<file path="src/rtl/instr_fetch_decode.sv">
// ---------------------------------------------------------------------------
// instr_fetch_decode
//   Front-end stage for the CPU control block. Fetches 16-bit instruction words
//   over a req/ack handshake and latches each word into the instruction
//   register (IR). The opcode is decoded into the one-hot A_in vector, and the
//   register-select and immediate fields are exposed. The PC advances by one or
//   loads a branch target, based on the control block's branch-taken bit.
//
// Ports
//   clk, rst_n     : clock (rising edge) and asynchronous active-low reset
//   imem_req       : fetch request; held high until acknowledged
//   imem_addr      : fetch address (always equal to pc)
//   imem_ack       : memory acknowledge; imem_rdata is valid in the same cycle
//   imem_rdata     : instruction word
//   branch_taken   : control block c[1]; sampled only in an unstalled EXEC cycle
//   branch_target  : next PC when branch_taken is 1
//   exec_stall     : holds the current instruction in EXEC
//   a_out          : one-hot decoded opcode (zero unless dec_valid)
//   rx_ry          : {Rx, Ry} = IR[10:7]
//   imm            : IR[6:0], unsigned
//   dec_valid      : a_out/rx_ry/imm are valid and may commit
//   pc             : current instruction address
//   halted         : sticky; set by an illegal opcode, cleared only by reset
// ---------------------------------------------------------------------------
module instr_fetch_decode #(
  parameter int unsigned    AW       = 8,
  parameter logic [AW-1:0]  RESET_PC = '0
) (
  input  logic          clk,
  input  logic          rst_n,
  output logic          imem_req,
  output logic [AW-1:0] imem_addr,
  input  logic          imem_ack,
  input  logic [15:0]   imem_rdata,
  input  logic          branch_taken,
  input  logic [AW-1:0] branch_target,
  input  logic          exec_stall,
  output logic [22:0]   a_out,
  output logic [3:0]    rx_ry,
  output logic [6:0]    imm,
  output logic          dec_valid,
  output logic [AW-1:0] pc,
  output logic          halted
);

  typedef enum logic [1:0] {
    S_IDLE  = 2'd0,
    S_FETCH = 2'd1,
    S_EXEC  = 2'd2,
    S_HALT  = 2'd3
  } state_t;

  localparam logic [4:0] LAST_LEGAL_OP = 5'd22;

  state_t        state;
  logic [AW-1:0] pc_q;
  logic [15:0]   ir;
  logic          req_q;
  logic          valid_q;
  logic          halt_q;
  logic [4:0]    opcode;
  logic          fetch_legal;

  assign opcode      = ir[15:11];
  assign fetch_legal = (imem_rdata[15:11] <= LAST_LEGAL_OP);

  // State, PC, IR and the handshake/status flags all live in one block. The
  // flags are registered alongside the state transition so that they always
  // match the state they describe, and no output depends combinationally on
  // imem_rdata or branch_taken.
  always_ff @(posedge clk or negedge rst_n) begin
    if (!rst_n) begin
      state   <= S_IDLE;
      pc_q    <= RESET_PC;
      ir      <= '0;
      req_q   <= 1'b0;
      valid_q <= 1'b0;
      halt_q  <= 1'b0;
    end else begin
      case (state)
        S_IDLE: begin
          state <= S_FETCH;
          req_q <= 1'b1;
        end

        S_FETCH: begin
          if (imem_ack) begin
            ir    <= imem_rdata;
            req_q <= 1'b0;
            if (fetch_legal) begin
              state   <= S_EXEC;
              valid_q <= 1'b1;
            end else begin
              state  <= S_HALT;
              halt_q <= 1'b1;
            end
          end
        end

        S_EXEC: begin
          // A stall freezes everything, so a branch seen during the stall is
          // re-evaluated in the first unstalled cycle.
          if (!exec_stall) begin
            pc_q    <= branch_taken ? branch_target : pc_q + AW'(1);
            state   <= S_FETCH;
            valid_q <= 1'b0;
            req_q   <= 1'b1;
          end
        end

        S_HALT: begin
          state   <= S_HALT;
          req_q   <= 1'b0;
          valid_q <= 1'b0;
          halt_q  <= 1'b1;
        end

        default: begin
          state   <= S_IDLE;
          req_q   <= 1'b0;
          valid_q <= 1'b0;
          halt_q  <= 1'b0;
        end
      endcase
    end
  end

  // One-hot opcode decode, gated by dec_valid so a_out is zero outside EXEC.
  always_comb begin
    a_out = '0;
    for (int unsigned i = 0; i < 23; i++) begin
      a_out[i] = valid_q && (opcode == 5'(i));
    end
  end

  assign imem_req  = req_q;
  assign imem_addr = pc_q;
  assign pc        = pc_q;
  assign dec_valid = valid_q;
  assign halted    = halt_q;
  assign rx_ry     = ir[10:7];
  assign imm       = ir[6:0];

endmodule

</file>
<file path="config.mk">
export PLATFORM = ihp-sg13g2
export DESIGN_NAME = instr_fetch_decode
export DESIGN_NICKNAME = d
export VERILOG_FILES = /design/src/rtl/instr_fetch_decode.sv
export SDC_FILE = /design/constraint.sdc
export NUM_CORES = 1
export LEC_CHECK = 0
export ABC_AREA = 1
export BUFFER_PORTS_ARGS = -buffer_cell sg13g2_buf_2
export CORE_ASPECT_RATIO = 0.9
export CORE_MARGIN = 20
export CORE_UTILIZATION = 51
export DETAILED_ROUTE_END_ITERATION = 7
export PLACE_DENSITY = 0.95
export SYNTH_ARGS = -nofsm -noshare
export SYNTH_HDL_FRONTEND = slang
export SYNTH_SLANG_ARGS = --single-unit
</file>
<file path="constraint.sdc">
create_clock -name clk -period 2.1 [get_ports clk]
set_clock_uncertainty 0.2 [all_clocks]
set_input_delay 0.42 -clock clk [delete_from_list [all_inputs] [get_ports clk]]
set_output_delay 0.42 -clock clk [all_outputs]
set_load 0.005 [all_outputs]
</file>
After elaboration in Yosys (flattened, before gate mapping) --
Index checks and enable logic that the tools add are counted.
Storage, ports and cells: flip-flop bits (word level) 29, bits of input ports 29, output and inout port bits 53
Operators by class: add/subtract/negate cells 1, magnitude comparators 1, eq/ne operators 29, muxes and demuxes 15, bitwise gates (word level) 1, reduce and logical (&&, ||, !) cells 32
Operators by type and width (count):
- $eq 5x4->1 const B | 8
- $eq 5x5->1 const B | 7
- $logic_and 1x1->1 | 23
- $eq 5x3->1 const B | 4
- $eq 5x2->1 const B | 2
- $add 8x1->8 const B | 1
- $mux 1 | 8
- $mux 8 | 1
- $ne 2x2->1 const B | 4
- $pmux 2 s4 | 1
- $reduce_and 2->1 | 3
- $eq 5x1->1 const B | 1
- $le 5x5->1 const B | 1
- $logic_not 5->1 | 1
- $eq 2x2->1 const B | 2
- $mux 2 | 2
- $pmux 1 s4 | 1
- $reduce_and 4->1 | 1
- $pmux 1 s3 | 1
- $reduce_and 3->1 | 1
- $reduce_bool 3->1 | 1
- $eq 2x1->1 const B | 1
- $logic_not 2->1 | 1
- $pmux 1 s2 | 1
- 2 further kinds | 2

Depth between registers and ports, before layout --
Gate-level depths: netlist of the first run.
depth in word-level cells 4, mapped depth 7, depth with buffers taken out 7

Worst setup path after synthesis of the first run --
OpenSTA, ideal clock, no wires.
path type register -> output, from reg ir[13], to out a_out[16], data arrival time 0.592 ns, required time 1.480 ns, slack 0.888 ns, stages on the path, launching flop included 4, buffers on the path 0, path through dfrbpq_1 -> inv_1 -> nand2_1 -> nor4_1
On the way: longest elaborated chain between the ends 2
RTL lines:
- from (decl) | RTL line 57 | logic [15:0] ir;
- from (signal assigned) | RTL line 88 | ir <= imem_rdata;
- $eq 5x5->1 | RTL line 132 | a_out[i] = valid_q && (opcode == 5'(i));
- $logic_and 1x1->1 | RTL line 132
- to (decl) | RTL line 38 | output logic [22:0] a_out,
Every way passes these cells.

Worst setup path after layout of the first run --
from reg valid_q (netlist: dec_valid), to out a_out[10]
On the way: longest elaborated chain between the ends 1
RTL lines:
- from (decl) | RTL line 59 | logic valid_q;
- from (signal assigned) | RTL line 77 | valid_q <= 1'b0;
- from (signal assigned) | RTL line 92 | valid_q <= 1'b1;
- from (signal assigned) | RTL line 106 | valid_q <= 1'b0;
- $logic_and 1x1->1 | RTL line 132
Every way passes these cells.

==> impl_results.html, run 1 <==
<table>
<tr><th>Metric</th><th>Value</th></tr>
<tr><th colspan="2">Outcome</th></tr>
<tr><td>Result of the run</td><td>completed</td></tr>
<tr><th colspan="2">Min path</th></tr>
<tr><td>Instance count along the most critical hold path</td><td>1</td></tr>
<tr><td>Hold crit path type</td><td>reg -&gt; reg</td></tr>
<tr><td>Startpoint of the tightest hold check path</td><td>halted$_DFFE_PN0P_</td></tr>
<tr><th colspan="2">Yosys</th></tr>
<tr><td>Share of the yosys chip area belonging to registers</td><td>0.5101</td></tr>
<tr><td>Cell taking the most area after synthesis</td><td>sg13g2_dfrbpq_1</td></tr>
<tr><td>Synth warnings</td><td>1</td></tr>
<tr><td>Synthesized netlist cell count</td><td>~180</td></tr>
<tr><td>Seq cells post-synth</td><td>29</td></tr>
<tr><td>Share of the synthesized area in the top cell type</td><td>0.5101</td></tr>
<tr><td>Synth top cells by count</td><td>29 x sg13g2_dfrbpq_1, 21 x sg13g2_buf_1, 19 x sg13g2_nor2_1</td></tr>
<tr><td>Synth Area per Inst</td><td>roughly 15 um2</td></tr>
<tr><td>Most common cell in the synthesized netlist</td><td>sg13g2_dfrbpq_1</td></tr>
<tr><td>Predominant post-synthesis flop cell</td><td>sg13g2_dfrbpq_1</td></tr>
<tr><td>Unique masters post-synth</td><td>22</td></tr>
<tr><td>Ranking of synthesized cells by area</td><td>sg13g2_dfrbpq_1 51%, sg13g2_mux2_1 7.2%, sg13g2_buf_1 5.5%</td></tr>
<tr><td>Post-Synthesis Cell Area</td><td>approximately 0.0028 mm2</td></tr>
<tr><td>Synthesized net count</td><td>between 200 and 250</td></tr>
<tr><th colspan="2">Worst setup path</th></tr>
<tr><td>Type of element capturing the critical path</td><td>output pin</td></tr>
<tr><td>Data required time of the worst path</td><td>1480 ps</td></tr>
<tr><td>Reg-to-reg startpoint</td><td>state[0]$_DFFE_PN0P_</td></tr>
<tr><td>R2r setup slk</td><td>roughly 830 ps</td></tr>
<tr><td>Critical path depth in cells</td><td>5</td></tr>
<tr><td>Cells on worst reg2reg path</td><td>5</td></tr>
<tr><td>Launching element type of the critical path</td><td>register</td></tr>
<tr><td>Slowest cell delay on critical path</td><td>about 220 ps</td></tr>
<tr><td>Worst path slowest cell</td><td>sg13g2_nand3_1</td></tr>
<tr><td>Maximum fanout along the worst path</td><td>4</td></tr>
<tr><td>Setup Crit Path Kind</td><td>reg -&gt; out</td></tr>
<tr><td>Chain of cells forming the critical path</td><td>inv_1 -&gt; nor2_1 -&gt; nand3_1 -&gt; nor3_1 -&gt; buf_2</td></tr>
<tr><td>Buffers plus inverters on the worst setup path</td><td>2</td></tr>
<tr><td>Arrival @ worst endpoint</td><td>between 1000 and 1500 ps</td></tr>
<tr><td>Startpoint of the worst setup timing path</td><td>dec_valid$_DFFE_PN0P_</td></tr>
<tr><td>Dominant delay contributor by cell family on the critical path</td><td>simple AND/OR/NAND/NOR gates</td></tr>
<tr><th colspan="2">GRT</th></tr>
<tr><td>Routing usage on Metal3</td><td>0.1055</td></tr>
<tr><td>Global route total overflow</td><td>0</td></tr>
<tr><td>Most Crowded Layer GR</td><td>Metal2</td></tr>
<tr><td>First-pass GRT wire length</td><td>about 10000 um</td></tr>
<tr><td>Pin count of the biggest net entering global routing</td><td>9</td></tr>
<tr><td>Global Route Metal4 Usage</td><td>0</td></tr>
<tr><td>Total Routing Usage GR</td><td>0.07055</td></tr>
<tr><td>Via count of the first global-routing pass</td><td>~1500</td></tr>
<tr><td>Number of antenna violations at the first check in global routing</td><td>0</td></tr>
<tr><td>Global routing Metal2 resource utilization</td><td>0.1868</td></tr>
<tr><th colspan="2">Floorplanning</th></tr>
<tr><td># Taps</td><td>0</td></tr>
<tr><td>I/O pin count</td><td>between 80 and 90</td></tr>
<tr><td>Chip width</td><td>between 100 and 150 um</td></tr>
<tr><td>Die area</td><td>0.01298 mm2</td></tr>
<tr><td>Vertical die dimension</td><td>between 100 and 150 um</td></tr>
<tr><td>Initial cell density of the core</td><td>0.5608</td></tr>
<tr><td>Rows</td><td>17</td></tr>
<tr><td>Std-Cell Core Area</td><td>between 0.004 and 0.005 mm2</td></tr>
<tr><th colspan="2">STA</th></tr>
<tr><td>Final worst hold slack</td><td>97.66 ps</td></tr>
<tr><td>Final hold violation count</td><td>0</td></tr>
<tr><td>Setup Viol. Count Final</td><td>0</td></tr>
<tr><td>Fmax achieved</td><td>579.1 MHz</td></tr>
<tr><td>Final setup slack of the worst path</td><td>373.2 ps</td></tr>
<tr><td>Setup repair after global routing missed its margin</td><td>no</td></tr>
<tr><td>Max_slew headroom</td><td>0.9124</td></tr>
<tr><td>Final-report max-slew violation count</td><td>0</td></tr>
<tr><td>Min cycle time layout</td><td>1727 ps</td></tr>
<tr><td>Slew at the pin closest to its max-slew limit</td><td>219.6 ps</td></tr>
<tr><td>Max-fanout violation count</td><td>0</td></tr>
<tr><td>Final period utilization</td><td>0.8223</td></tr>
<tr><td>Fin Setup TNS</td><td>0 ps</td></tr>
<tr><th colspan="2">Clocking</th></tr>
<tr><td>Depth of the CTS H-tree</td><td>3</td></tr>
<tr><td>CTS root buf</td><td>sg13g2_buf_4</td></tr>
<tr><td>Post-CTS Setup Repair Bufs</td><td>0</td></tr>
<tr><td>Total number of clock tree sinks</td><td>29</td></tr>
<tr><td>Clock latency on the worst-skew pair</td><td>between 200 and 250 ps</td></tr>
<tr><td>Clock tree from TritonCTS</td><td>done</td></tr>
<tr><td>Resize count post-CTS</td><td>0</td></tr>
<tr><td>Clock transition at the registers of the reported paths</td><td>approximately 40 ps</td></tr>
<tr><td>Hold-fix buffer count after cts</td><td>0</td></tr>
<tr><td>Max Buffers Root-to-Sink</td><td>2</td></tr>
<tr><td>Total CTS buffers</td><td>9</td></tr>
<tr><th colspan="2">Detailed routing</th></tr>
<tr><td>Routed wl Metal3</td><td>between 2000 and 3000 um</td></tr>
<tr><td>DRT Metal2 WL</td><td>around 3600 um</td></tr>
<tr><td>Number of antenna-violating nets in the routed design</td><td>0</td></tr>
<tr><td>Drt drc</td><td>0</td></tr>
<tr><td>Via count of the routed design</td><td>about 1400</td></tr>
<tr><td>Wire length per cell</td><td>approximately 25 um</td></tr>
<tr><td>DRT Pass-1 Iters</td><td>4</td></tr>
<tr><td>DR iter-0 viols</td><td>a little under 60</td></tr>
<tr><td>Via density per instance</td><td>~5.5</td></tr>
<tr><td>Routed wire length</td><td>between 6000 and 7000 um</td></tr>
<tr><td>Detail Route Metal4 WL</td><td>roughly 150 um</td></tr>
<tr><th colspan="2">Run</th></tr>
<tr><td># Max-Cap Violations</td><td>0</td></tr>
<tr><th colspan="2">Place</th></tr>
<tr><td>DP HPWL</td><td>between 5000 and 6000 um</td></tr>
<tr><td>Placed inst area</td><td>0.003417 mm2</td></tr>
<tr><td>Buffers added on ports</td><td>81</td></tr>
<tr><td>Setup Slack @ Placement</td><td>a little over 600 ps</td></tr>
<tr><td>Routability congestion estimate</td><td>~0.57</td></tr>
<tr><th colspan="2">Final layout</th></tr>
<tr><td>Final std cell area, no fill</td><td>between 0.003 and 0.004 mm2</td></tr>
<tr><td>Multi-input combinational cell area</td><td>around 0.0011 mm2</td></tr>
<tr><td>Total inserted antenna cells</td><td>0</td></tr>
<tr><td>Number of nets in the layout</td><td>about 290</td></tr>
<tr><td>Sequential cell area</td><td>about 0.0014 mm2</td></tr>
<tr><td>Area growth from synthesis to final layout</td><td>27.95%</td></tr>
<tr><td>Share of layout cells above drive strength 1</td><td>0.3885</td></tr>
<tr><td>Number of filler cells placed in the layout</td><td>between 200 and 250</td></tr>
<tr><th colspan="2">Power and ir drop</th></tr>
<tr><td>Net switching power of the design</td><td>around 160 uW</td></tr>
<tr><td>Worst vdd ir</td><td>around 2.7 mV</td></tr>
<tr><td>Power density relative to cell area</td><td>around 300 mW/mm2</td></tr>
<tr><td>Relative contribution of sequential cells to total power</td><td>0.683</td></tr>
<tr><td>Leak Pwr</td><td>108.5 nW</td></tr>
<tr><td>Comb power frac</td><td>0.054</td></tr>
<tr><td>Internal power contribution</td><td>slightly above 900 uW</td></tr>
<tr><td>Switching part of the total</td><td>0.1483</td></tr>
<tr><td>Total power after layout</td><td>approximately 1.1 mW</td></tr>
<tr><td>Clock power share</td><td>0.263</td></tr>
</table>
kinds of logic after synthesis:
group,share of synthesized area
flip-flops,0.5101
buffers and inverters,0.09968
AND/OR/NAND/NOR,0.2293
AO/OA/AOI/OAI,0.08920
multiplexers,0.07167
cell type report:
cell class | instances | area share
clock inverter | 3 | 0.004582
multi-input combinational | 110 | 0.3050
inverter | 20 | 0.03259
sequential | 29 | 0.3987
timing repair buffer | 89 | 0.2225
clock buffer | 9 | 0.03666
cell usage in the layout, fill, tap and decap left out, drive strengths merged:
| master | instances |
|---|---|
| mux2 | 11 |
| nand2 | 18 |
| inv | 23 |
| nand4 | 1 |
| nor4 | 7 |
| nand3 | 10 |
| dfrbpq | 29 |
| o21ai | 8 |
| a22oi | 4 |
| nand2b | 6 |
| a21oi | 14 |
| buf | 98 |
| nor3 | 10 |
| nor2 | 20 |
| nor2b | 1 |
stage by stage:
| stage | utilization | cells |
|---|---|---|
| floorplan | - | 181 |
| global placement | 0.6880 | 248 |
| detailed placement | 0.6880 | 248 |
| CTS | 0.7176 | 260 |
| global route | 0.7176 | 260 |
| finish | 0.7176 | 260 |
routing by layer:
layer	vias up	part of all wire
Metal5	-	0
Metal4	0	0.023
Metal3	32	0.42
Metal2	624	0.55
Metal1	764	-
flip-flops by register name (all words and copies together), names as in the netlist:
name / count
imem_req: 1
state: 2
halted: 1
ir: 16
dec_valid: 1
imem_addr: 8
path summary, 6_finish.rpt:
kind,to
setup reg to reg,ir[8]$_DFFE_PN0P_
setup / recovery,a_out[10]
min in group asynchronous,ir[9]$_DFFE_PN0P_
max in group asynchronous,ir[13]$_DFFE_PN0P_
hold / removal,halted$_DFFE_PN0P_
hold reg to reg,halted$_DFFE_PN0P_
power by group through the flow:
stage	logic, mW	clock network, mW	registers (mW)
2_1_floorplan	0.0187	0	0.747
3_3_place_gp	0.0575	0	0.748
3_5_place_dp	0.0591	0	0.748
4_1_cts	0.0591	0.295	0.741
5_1_grt	0.0649	0.315	0.742
6_report	0.0581	0.286	0.741
No activity file was read; power rests on OpenSTA's default activity.
==> run 2, diff against run 1 <==
--- a/config.mk
+++ b/config.mk
@@ -5,13 +5,13 @@
 export SDC_FILE = /design/constraint.sdc
 export NUM_CORES = 1
 export LEC_CHECK = 0
-export ABC_AREA = 1
+export ABC_AREA = 0
 export BUFFER_PORTS_ARGS = -buffer_cell sg13g2_buf_2
 export CORE_ASPECT_RATIO = 0.9
 export CORE_MARGIN = 20
-export CORE_UTILIZATION = 51
+export CORE_UTILIZATION = 48
 export DETAILED_ROUTE_END_ITERATION = 7
-export PLACE_DENSITY = 0.95
+export PLACE_DENSITY = 0.91
 export SYNTH_ARGS = -nofsm -noshare
 export SYNTH_HDL_FRONTEND = slang
 export SYNTH_SLANG_ARGS = --single-unit
==> constraint.sdc (replaced) <==
create_clock -name clk -period 1.7 [get_ports clk]
set_clock_uncertainty 0.2 [all_clocks]
set_input_delay 0.34 -clock clk [delete_from_list [all_inputs] [get_ports clk]]
set_output_delay 0.34 -clock clk [all_outputs]
set_load 0.005 [all_outputs]
==> run 2 against run 1 <==
  * Clock power is 24% higher
  * Global-route usage is 0.47 points lower
  * Area after synthesis grew 3.4%
  * Cell count shrank 1.5%
  * First-iteration DRC count shrank 36%
  * Critical path type unchanged
==> impl_results.html, run 2 <==
<table>
<tr><th>Metric</th><th>Value</th></tr>
<tr><th colspan="2">Clocking</th></tr>
<tr><td>Resize count post-CTS</td><td>0 (unchanged)</td></tr>
<tr><td>Hold-fix buffer count after cts</td><td>0 (unchanged)</td></tr>
<tr><td>Depth of the CTS H-tree</td><td>3 (unchanged)</td></tr>
<tr><td>Clock tree from TritonCTS</td><td>done (unchanged)</td></tr>
<tr><td>Clock transition at the registers of the reported paths</td><td>40 ps (about the same)</td></tr>
<tr><td>Clock latency on the worst-skew pair</td><td>210 ps (about the same)</td></tr>
<tr><td>Post-CTS Setup Repair Bufs</td><td>0 (unchanged)</td></tr>
<tr><td>Total number of clock tree sinks</td><td>29 (unchanged)</td></tr>
<tr><td>Total CTS buffers</td><td>9 (unchanged)</td></tr>
<tr><td>Max Buffers Root-to-Sink</td><td>2 (unchanged)</td></tr>
<tr><td>CTS root buf</td><td>sg13g2_buf_4 (unchanged)</td></tr>
<tr><th colspan="2">Place</th></tr>
<tr><td>Setup Slack @ Placement</td><td>318.0 ps (was 615.1 ps)</td></tr>
<tr><td>Routability congestion estimate</td><td>0.5367 (was 0.5700)</td></tr>
<tr><td>Buffers added on ports</td><td>81 (unchanged)</td></tr>
<tr><td>DP HPWL</td><td>5362 um (was 5406 um)</td></tr>
<tr><td>Number of placed instances with taps included</td><td>244 (was 248)</td></tr>
<tr><th colspan="2">Worst setup path</th></tr>
<tr><td>Reg-to-reg startpoint</td><td>state[0]$_DFFE_PN0P_ (unchanged)</td></tr>
<tr><td>Data required time of the worst path</td><td>1160 ps (was 1480 ps)</td></tr>
<tr><td>Type of element capturing the critical path</td><td>output pin (unchanged)</td></tr>
<tr><td>Launching element type of the critical path</td><td>register (unchanged)</td></tr>
<tr><td>Worst path slowest cell</td><td>sg13g2_dfrbpq_1 (was sg13g2_nand3_1)</td></tr>
<tr><td>Maximum fanout along the worst path</td><td>8 (was 4)</td></tr>
<tr><td>Arrival @ worst endpoint</td><td>1030 ps (was 1110 ps)</td></tr>
<tr><td>Slowest cell delay on critical path</td><td>200 ps (was 220 ps)</td></tr>
<tr><td>Setup Crit Path Kind</td><td>reg -&gt; out (unchanged)</td></tr>
<tr><td>Chain of cells forming the critical path</td><td>buf_1 -&gt; nand2b_1 -&gt; or2_1 -&gt; nor2_1 -&gt; buf_2 (was inv_1 -&gt; nor2_1 -&gt; nand3_1 -&gt; nor3_1 -&gt; buf_2)</td></tr>
<tr><td>Startpoint of the worst setup timing path</td><td>ir[11]$_DFFE_PN0P_ (was dec_valid$_DFFE_PN0P_)</td></tr>
<tr><td>Dominant delay contributor by cell family on the critical path</td><td>simple AND/OR/NAND/NOR gates (unchanged)</td></tr>
<tr><td>Buffers plus inverters on the worst setup path</td><td>2 (unchanged)</td></tr>
<tr><th colspan="2">Yosys</th></tr>
<tr><td>Cell taking the most area after synthesis</td><td>sg13g2_dfrbpq_1 (unchanged)</td></tr>
<tr><td>Ranking of synthesized cells by area</td><td>sg13g2_dfrbpq_1 49%, sg13g2_mux2_1 10%, sg13g2_buf_1 6.3% (was sg13g2_dfrbpq_1 51%, sg13g2_mux2_1 7.2%, sg13g2_buf_1 5.5%)</td></tr>
<tr><td>Multiplexer share of the synthesized area</td><td>0.1008 (was 0.07167)</td></tr>
<tr><td>Post-Synthesis Cell Area</td><td>0.002879 mm2 (was 0.002785 mm2)</td></tr>
<tr><td>Share of the synthesized area in the top cell type</td><td>0.4934 (was 0.5101)</td></tr>
<tr><td>Largest family of logic cells by synthesized area</td><td>simple AND/OR/NAND/NOR gates (unchanged)</td></tr>
<tr><td>Unique masters post-synth</td><td>25 (was 22)</td></tr>
<tr><td>Seq cells post-synth</td><td>29 (unchanged)</td></tr>
<tr><td>Synth warnings</td><td>1 (unchanged)</td></tr>
<tr><td>Synthesized netlist cell count</td><td>179 (was 181)</td></tr>
<tr><td>Predominant post-synthesis flop cell</td><td>sg13g2_dfrbpq_1 (unchanged)</td></tr>
<tr><td>Fraction of the mapped netlist area in compound gates</td><td>0.1027 (was 0.08920)</td></tr>
<tr><td>Most common cell in the synthesized netlist</td><td>sg13g2_dfrbpq_1 (unchanged)</td></tr>
<tr><td>Simple-gate portion of the synthesized area</td><td>0.2054 (was 0.2293)</td></tr>
<tr><td>Synth Area per Inst</td><td>16.09 um2 (was 15.39 um2)</td></tr>
<tr><td>Synthesized net count</td><td>208 (was 210)</td></tr>
<tr><td>Xor/xnor share of the synthesized area</td><td>0 (unchanged)</td></tr>
<tr><td>Synth top cells by count</td><td>29 x sg13g2_dfrbpq_1, 25 x sg13g2_buf_1, 21 x sg13g2_nor2_1 (was 29 x sg13g2_dfrbpq_1, 21 x sg13g2_buf_1, 19 x sg13g2_nor2_1)</td></tr>
<tr><td>Share of the yosys chip area belonging to registers</td><td>0.4934 (was 0.5101)</td></tr>
<tr><th colspan="2">Final layout</th></tr>
<tr><td>Most common cell after layout, fill and taps aside</td><td>sg13g2_buf_2 (unchanged)</td></tr>
<tr><td>Number of filler cells placed in the layout</td><td>292 (was 249)</td></tr>
<tr><td>Share of layout cells above drive strength 1</td><td>0.3594 (was 0.3885)</td></tr>
<tr><td>Final Non-Filler Cells</td><td>256 (was 260)</td></tr>
<tr><td>Area growth from synthesis to final layout</td><td>25.52% (was 27.95%)</td></tr>
<tr><td>Multi-input combinational cell area</td><td>0.001178 mm2 (was 0.001087 mm2)</td></tr>
<tr><td>Most used cells in the layout excluding fill and tap cells</td><td>82 x sg13g2_buf_2, 29 x sg13g2_dfrbpq_1, 21 x sg13g2_nor2_1, 18 x sg13g2_o21ai_1, 16 x sg13g2_mux2_1 (was 81 x sg13g2_buf_2, 29 x sg13g2_dfrbpq_1, 19 x sg13g2_inv_1, 19 x sg13g2_nor2_1, 16 x sg13g2_nand2_1)</td></tr>
<tr><td>Number of nets in the layout</td><td>284 (was 288)</td></tr>
<tr><td>Number of flip-flops under the largest register name</td><td>16 (unchanged)</td></tr>
<tr><td>Register bank with the most flops</td><td>ir (unchanged)</td></tr>
<tr><td>Sequential cell area</td><td>0.001421 mm2 (unchanged)</td></tr>
<tr><td>Total inserted antenna cells</td><td>0 (unchanged)</td></tr>
<tr><th colspan="2">STA</th></tr>
<tr><td>Slew at the pin closest to its max-slew limit</td><td>295.1 ps (was 219.6 ps)</td></tr>
<tr><td>Setup Viol. Count Final</td><td>0 (unchanged)</td></tr>
<tr><td>Final setup slack of the worst path</td><td>134.2 ps (was 373.2 ps)</td></tr>
<tr><td>Final hold violation count</td><td>0 (unchanged)</td></tr>
<tr><td>Fmax achieved</td><td>between 600 and 700 MHz</td></tr>
<tr><td>Fin Setup TNS</td><td>0 ps (unchanged)</td></tr>
<tr><td>Final worst hold slack</td><td>101.5 ps (was 97.66 ps)</td></tr>
<tr><td>Max-fanout violation count</td><td>0 (unchanged)</td></tr>
<tr><td>Max_slew headroom</td><td>0.8823 (was 0.9124)</td></tr>
<tr><td>Setup repair after global routing missed its margin</td><td>no (unchanged)</td></tr>
<tr><td>Min cycle time layout</td><td>approximately 1600 ps</td></tr>
<tr><td>Final period utilization</td><td>0.9210</td></tr>
<tr><td>Final-report max-slew violation count</td><td>0 (unchanged)</td></tr>
<tr><th colspan="2">Detailed routing</th></tr>
<tr><td>DR iter-0 viols</td><td>37 (was 58)</td></tr>
<tr><td>Routed wire length</td><td>6387 um (was 6491 um)</td></tr>
<tr><td>Via count of the routed design</td><td>1404 (was 1420)</td></tr>
<tr><td>Drt drc</td><td>0 (unchanged)</td></tr>
<tr><td>Wire length per cell</td><td>24.95 um (was 24.97 um)</td></tr>
<tr><td>DRT Pass-1 Iters</td><td>4 (unchanged)</td></tr>
<tr><td>Via density per instance</td><td>5.484 (was 5.462)</td></tr>
<tr><td>Number of antenna-violating nets in the routed design</td><td>0 (unchanged)</td></tr>
<tr><th colspan="2">Floorplanning</th></tr>
<tr><td>Die area</td><td>0.01380 mm2 (was 0.01298 mm2)</td></tr>
<tr><td>Rows</td><td>18 (was 17)</td></tr>
<tr><td>Vertical die dimension</td><td>113.5 um (was 110.1 um)</td></tr>
<tr><td>Std-Cell Core Area</td><td>0.005519 mm2 (was 0.004966 mm2)</td></tr>
<tr><td>I/O pin count</td><td>82 (unchanged)</td></tr>
<tr><td>Initial cell density of the core</td><td>0.5217 (was 0.5608)</td></tr>
<tr><td>Chip width</td><td>121.6 um (was 117.9 um)</td></tr>
<tr><td># Taps</td><td>0 (unchanged)</td></tr>
<tr><th colspan="2">Power and ir drop</th></tr>
<tr><td>Worst vdd ir</td><td>4.748 mV (was 2.731 mV)</td></tr>
<tr><td>Power density relative to cell area</td><td>526.3 mW/mm2 (was 304.6 mW/mm2)</td></tr>
<tr><td>Leak Pwr</td><td>139.9 nW (was 108.5 nW)</td></tr>
<tr><th colspan="2">Run</th></tr>
<tr><td># Max-Cap Violations</td><td>0 (unchanged)</td></tr>
<tr><th colspan="2">GRT</th></tr>
<tr><td>First-pass GRT wire length</td><td>9590 um (was 9900 um)</td></tr>
<tr><td>Global route total overflow</td><td>0 (unchanged)</td></tr>
<tr><td>Via count of the first global-routing pass</td><td>1460 (was 1513)</td></tr>
<tr><td>Total Routing Usage GR</td><td>0.06581 (was 0.07055)</td></tr>
<tr><td>Number of antenna violations at the first check in global routing</td><td>0 (unchanged)</td></tr>
<tr><td>Pin count of the biggest net entering global routing</td><td>9 (unchanged)</td></tr>
<tr><th colspan="2">Min path</th></tr>
<tr><td>Hold crit path type</td><td>reg -&gt; reg (unchanged)</td></tr>
<tr><td>Startpoint of the tightest hold check path</td><td>halted$_DFFE_PN0P_ (unchanged)</td></tr>
<tr><th colspan="2">Outcome</th></tr>
<tr><td>Result of the run</td><td>completed (unchanged)</td></tr>
</table>
-- run 2: cell types whose count changed after synthesis, sizes merged, moves of 6 or more --
| cell | delta |
|---|---|
| a21oi | -7 |
| buf | +7 |
| inv | -13 |
| nand2 | -7 |
| nand3 | -6 |
| o21ai | +10 |
-- run 2: final cells by class --
class                           instances  area share
Sequential cell                        29      0.3931
Multi-Input combinational cell        114      0.3258
Timing Repair Buffer                   94      0.2299
Clock buffer                            9     0.03614
Inverter                                7     0.01054
Clock inverter                          3    0.004518
-- run 2: power breakdown --
part	total, mW	internal (mW)	switching, mW
logic	0.344	0.188	0.156
registers	1.20	1.12	0.0852
clock network	0.356	0.198	0.158
total	1.90	1.50	0.399
-- run 2: worst paths after layout --
| path | slack (ps) | end | depth (start not counted) |
|---|---|---|---|
| min in group asynchronous | 160 | imem_addr[3]$_DFFE_PN0P_ | 1 |
| setup / recovery | 130 | a_out[9] | 5 |
| hold reg to reg | 100 | halted$_DFFE_PN0P_ | 2 |
| hold / removal | 100 | halted$_DFFE_PN0P_ | 2 |
| max in group asynchronous | 850 | imem_addr[1]$_DFFE_PN0P_ | 2 |
| setup reg to reg | 420 | imem_addr[7]$_DFFE_PN0P_ | 5 |
-- run 2: cells by family (layout without fill, tap and decap cells) --
logic type	Yosys count	after routing
AND/OR/NAND/NOR	67	67
flip-flops	29	29
buffers and inverters	36	113
multiplexers	16	16
AO/OA/AOI/OAI	31	31
-- run 2: worst register-to-register path, delay by kind of cell (launching register included) --
family / cells / stage delay, ps
flops: 1 / 220
buf+inv: 2 / 180
simple gates: 3 / 570
-- run 2: per-stage QoR --
stage                     power, mW  area [um2]    util
after floorplan               1.403        2879       -
after global placement        1.551        3467  0.6282
after detailed placement      1.561        3467  0.6282
after CTS                     1.915        3614  0.6548
after global routing          1.989        3614  0.6548
final                         1.902        3614  0.6548
-- run 2: layer usage --
metal,vias to the layer above,global-route usage,share of wire,wire length [um]
Metal1,769,-,-,-
Metal2,614,0.1789,0.60,3846
Metal3,21,0.09367,0.39,2461
Metal4,0,0.001044,0.012,79
Metal5,-,0,0,0
==> run 3, diff against run 2 <==
--- a/config.mk
+++ b/config.mk
@@ -6,11 +6,13 @@
 export NUM_CORES = 1
 export LEC_CHECK = 0
 export ABC_AREA = 0
+export ABC_CLOCK_PERIOD_IN_PS = 1700
 export BUFFER_PORTS_ARGS = -buffer_cell sg13g2_buf_2
 export CORE_ASPECT_RATIO = 0.9
 export CORE_MARGIN = 20
 export CORE_UTILIZATION = 48
 export DETAILED_ROUTE_END_ITERATION = 7
+export GPL_TIMING_DRIVEN = 0
 export PLACE_DENSITY = 0.91
 export SYNTH_ARGS = -nofsm -noshare
 export SYNTH_HDL_FRONTEND = slang
==> run 3 against run 2 <==
  * Highest routed layer unchanged
  * Critical path type unchanged
  * Final area up 6.0%
  * Critical path depth up 1
  * Fmax is 0.37% lower
==> impl_results.html, run 3 (same netlist as run 2, synthesis figures left out) <==
<table>
<tr><th>Metric</th><th>Value</th></tr>
<tr><th colspan="2">Outcome</th></tr>
<tr><td>Result of the run</td><td>completed (unchanged)</td></tr>
<tr><th colspan="2">Detailed routing</th></tr>
<tr><td>DRT Pass-1 Iters</td><td>4 (unchanged)</td></tr>
<tr><td>Drt drc</td><td>0 (unchanged)</td></tr>
<tr><td>Routed wl Metal3</td><td>2547 um (was 2461 um)</td></tr>
<tr><td>DRT Metal2 WL</td><td>3887 um (was 3846 um)</td></tr>
<tr><td>Wire length per cell</td><td>23.35 um (was 24.95 um)</td></tr>
<tr><td>Detail Route Metal4 WL</td><td>149 um (was 79 um)</td></tr>
<tr><td>Number of antenna-violating nets in the routed design</td><td>0 (unchanged)</td></tr>
<tr><td>Via count of the routed design</td><td>1499 (was 1404)</td></tr>
<tr><td>Routed wire length</td><td>6584 um (was 6387 um)</td></tr>
<tr><td>Via density per instance</td><td>5.316 (was 5.484)</td></tr>
<tr><td>DR iter-0 viols</td><td>54 (was 37)</td></tr>
<tr><th colspan="2">Clocking</th></tr>
<tr><td>Clock transition at the registers of the reported paths</td><td>30 ps (was 40 ps)</td></tr>
<tr><td>Max Buffers Root-to-Sink</td><td>2 (unchanged)</td></tr>
<tr><td>Resize count post-CTS</td><td>0 (unchanged)</td></tr>
<tr><td>Total number of clock tree sinks</td><td>29 (unchanged)</td></tr>
<tr><td>Clock latency on the worst-skew pair</td><td>210 ps (about the same)</td></tr>
<tr><td>Depth of the CTS H-tree</td><td>3 (unchanged)</td></tr>
<tr><td>Clock tree from TritonCTS</td><td>done (unchanged)</td></tr>
<tr><td>CTS root buf</td><td>sg13g2_buf_4 (unchanged)</td></tr>
<tr><td>Post-CTS Setup Repair Bufs</td><td>0 (unchanged)</td></tr>
<tr><td>Total CTS buffers</td><td>9 (unchanged)</td></tr>
<tr><td>Hold-fix buffer count after cts</td><td>0 (unchanged)</td></tr>
<tr><th colspan="2">Worst setup path</th></tr>
<tr><td>Worst path slowest cell</td><td>sg13g2_dfrbpq_1 (unchanged)</td></tr>
<tr><td>Slowest cell delay on critical path</td><td>180 ps (was 200 ps)</td></tr>
<tr><td>Type of element capturing the critical path</td><td>output pin (unchanged)</td></tr>
<tr><td>Setup Crit Path Kind</td><td>reg -&gt; out (unchanged)</td></tr>
<tr><td>Maximum fanout along the worst path</td><td>8 (unchanged)</td></tr>
<tr><td>Chain of cells forming the critical path</td><td>buf_1 -&gt; buf_1 -&gt; nand2_1 -&gt; or2_1 -&gt; nor2_1 -&gt; buf_2 (was buf_1 -&gt; nand2b_1 -&gt; or2_1 -&gt; nor2_1 -&gt; buf_2)</td></tr>
<tr><td>Arrival @ worst endpoint</td><td>1030 ps (about the same)</td></tr>
<tr><td>Dominant delay contributor by cell family on the critical path</td><td>buffers and inverters (was simple AND/OR/NAND/NOR gates)</td></tr>
<tr><td>Most frequent cell on the critical path</td><td>sg13g2_buf_1</td></tr>
<tr><td>Buffers plus inverters on the worst setup path</td><td>3 (was 2)</td></tr>
<tr><td>Launching element type of the critical path</td><td>register (unchanged)</td></tr>
<tr><td>Data required time of the worst path</td><td>1160 ps (about the same)</td></tr>
<tr><th colspan="2">Final layout</th></tr>
<tr><td>Area growth from synthesis to final layout</td><td>33.08% (was 25.52%)</td></tr>
<tr><td>Most used cells in the layout excluding fill and tap cells</td><td>81 x sg13g2_buf_2, 36 x sg13g2_buf_1, 29 x sg13g2_dfrbpq_1, 21 x sg13g2_nor2_1, 18 x sg13g2_o21ai_1 (was 82 x sg13g2_buf_2, 29 x sg13g2_dfrbpq_1, 21 x sg13g2_nor2_1, 18 x sg13g2_o21ai_1, 16 x sg13g2_mux2_1)</td></tr>
<tr><td>Share of layout cells above drive strength 1</td><td>0.3333 (was 0.3594)</td></tr>
<tr><td>Total inserted antenna cells</td><td>0 (unchanged)</td></tr>
<tr><td>Register bank with the most flops</td><td>ir (unchanged)</td></tr>
<tr><td>Most common cell after layout, fill and taps aside</td><td>sg13g2_buf_2 (unchanged)</td></tr>
<tr><td>Number of nets in the layout</td><td>310 (was 284)</td></tr>
<tr><td>Number of flip-flops under the largest register name</td><td>16 (unchanged)</td></tr>
<tr><td>Number of filler cells placed in the layout</td><td>274 (was 292)</td></tr>
<tr><th colspan="2">STA</th></tr>
<tr><td>Final-report max-slew violation count</td><td>0 (unchanged)</td></tr>
<tr><td>Final period utilization</td><td>0.9245 (was 0.9210)</td></tr>
<tr><td>Min cycle time layout</td><td>1572 ps (was 1566 ps)</td></tr>
<tr><td>Final hold violation count</td><td>0 (unchanged)</td></tr>
<tr><td>Setup Viol. Count Final</td><td>0 (unchanged)</td></tr>
<tr><td>Fin Setup TNS</td><td>0 ps (unchanged)</td></tr>
<tr><td>Max-fanout violation count</td><td>0 (unchanged)</td></tr>
<tr><td>Fmax achieved</td><td>636.3 MHz (was 638.7 MHz)</td></tr>
<tr><td>Slew at the pin closest to its max-slew limit</td><td>227.4 ps (was 295.1 ps)</td></tr>
<tr><td>Max_slew headroom</td><td>0.9093 (was 0.8823)</td></tr>
<tr><td>Final setup slack of the worst path</td><td>128.4 ps (was 134.2 ps)</td></tr>
<tr><td>Setup repair after global routing missed its margin</td><td>no (unchanged)</td></tr>
<tr><th colspan="2">Power and ir drop</th></tr>
<tr><td>Clock power share</td><td>0.181 (was 0.187)</td></tr>
<tr><td>Net switching power of the design</td><td>411.7 uW (was 398.9 uW)</td></tr>
<tr><td>Leak Pwr</td><td>129.5 nW (was 139.9 nW)</td></tr>
<tr><td>Power density relative to cell area</td><td>511.4 mW/mm2 (was 526.3 mW/mm2)</td></tr>
<tr><td>Internal power contribution</td><td>1.548 mW (was 1.503 mW)</td></tr>
<tr><td>Switching part of the total</td><td>0.2101 (was 0.2097)</td></tr>
<tr><td>Worst vdd ir</td><td>5.891 mV (was 4.748 mV)</td></tr>
<tr><td>Relative contribution of sequential cells to total power</td><td>0.609 (was 0.632)</td></tr>
<tr><td>Comb power frac</td><td>0.210 (was 0.181)</td></tr>
<tr><th colspan="2">Floorplanning</th></tr>
<tr><td>Die area</td><td>0.01380 mm2 (unchanged)</td></tr>
<tr><td># Taps</td><td>0 (unchanged)</td></tr>
<tr><td>Initial cell density of the core</td><td>0.5217 (unchanged)</td></tr>
<tr><td>Rows</td><td>18 (unchanged)</td></tr>
<tr><td>I/O pin count</td><td>82 (unchanged)</td></tr>
<tr><td>Vertical die dimension</td><td>113.5 um (unchanged)</td></tr>
<tr><td>Std-Cell Core Area</td><td>0.005519 mm2 (unchanged)</td></tr>
<tr><td>Chip width</td><td>121.6 um (unchanged)</td></tr>
<tr><th colspan="2">Place</th></tr>
<tr><td>DP HPWL</td><td>5463 um (was 5362 um)</td></tr>
<tr><td>Buffers added on ports</td><td>80 (was 81)</td></tr>
<tr><td>Setup Slack @ Placement</td><td>254.2 ps (was 318.0 ps)</td></tr>
<tr><td>Routability congestion estimate</td><td>0.5335 (was 0.5367)</td></tr>
<tr><th colspan="2">GRT</th></tr>
<tr><td>Total Routing Usage GR</td><td>0.06861 (was 0.06581)</td></tr>
<tr><td>Number of antenna violations at the first check in global routing</td><td>0 (unchanged)</td></tr>
<tr><td>Global route total overflow</td><td>0 (unchanged)</td></tr>
<tr><td>First-pass GRT wire length</td><td>9972 um (was 9590 um)</td></tr>
<tr><td>Pin count of the biggest net entering global routing</td><td>9 (unchanged)</td></tr>
<tr><td>Via count of the first global-routing pass</td><td>1515 (was 1460)</td></tr>
<tr><th colspan="2">Run</th></tr>
<tr><td># Max-Cap Violations</td><td>0 (unchanged)</td></tr>
<tr><th colspan="2">Min path</th></tr>
<tr><td>Hold crit path type</td><td>reg -&gt; reg (unchanged)</td></tr>
</table>
## run 3: changes by cell type in the layout (fill, tap and decap cells not counted)
cell          before  now
sg13g2_buf_2      82   81
sg13g2_buf_4       9   11
sg13g2_buf_8       0    1
sg13g2_buf_1      12   36
## run 3: layer usage
metal	GRT usage	vias to the layer above	part of all wire
Metal1	-	823	-
Metal2	0.1862	634	0.59
Metal3	0.09875	42	0.39
Metal4	0	0	0.023
Metal5	0	-	0
## run 3: area by class of cell
type	instances	area [um2]	share of cell area
inverter	7	38.10	0.009943
clock inverter	3	16.33	0.004261
multi-input combinational	114	1178	0.3073
timing repair buffer	91	805.6	0.2102
clock buffer	9	130.6	0.03409
sequential	29	1421	0.3707
buffer	29	243.1	0.06345
## run 3: final timing paths
path                       cells after the start                    to                  from  slack, ps
setup / recovery                               6             a_out[15]    ir[12]$_DFFE_PN0P_        130
hold / removal                                 2    halted$_DFFE_PN0P_    halted$_DFFE_PN0P_        100
setup reg to reg                               7    ir[14]$_DFFE_PN0P_  state[0]$_DFFE_PN0P_        290
hold reg to reg                                2    halted$_DFFE_PN0P_    halted$_DFFE_PN0P_        100
max in group asynchronous                      4     ir[6]$_DFFE_PN0P_                 rst_n        500
min in group asynchronous                      2  state[1]$_DFFE_PN0P_                 rst_n        250
## run 3: power by group through the flow
| stage | combinational, mW | clock (mW) | sequential, mW |
|---|---|---|---|
| final | 0.412 | 0.354 | 1.19 |
| after global routing | 0.453 | 0.393 | 1.21 |
| after CTS | 0.417 | 0.365 | 1.19 |
| after detailed placement | 0.418 | 0 | 1.20 |
| after global placement | 0.399 | 0 | 1.20 |
| after floorplan | 0.220 | 0 | 1.18 |
## run 3: stage by stage
step,instances,hold WS [ps],power [mW],util,area (um2)
finish,282,104.9,1.960,0.6943,3832
detailed placement,270,97.42,1.618,0.6677,3685
global route,282,95.07,2.059,0.6943,3832
CTS,282,108.2,1.977,0.6943,3832
floorplan,179,82.31,1.403,-,2879
global placement,259,86.57,1.599,0.6532,3605
## run 3: worst min-delay path: cells and delay by family, from the launching register on
| family | cells | cell delay, ps |
|---|---|---|
| flops | 1 | 180 |
| compound gates | 2 | 100 |
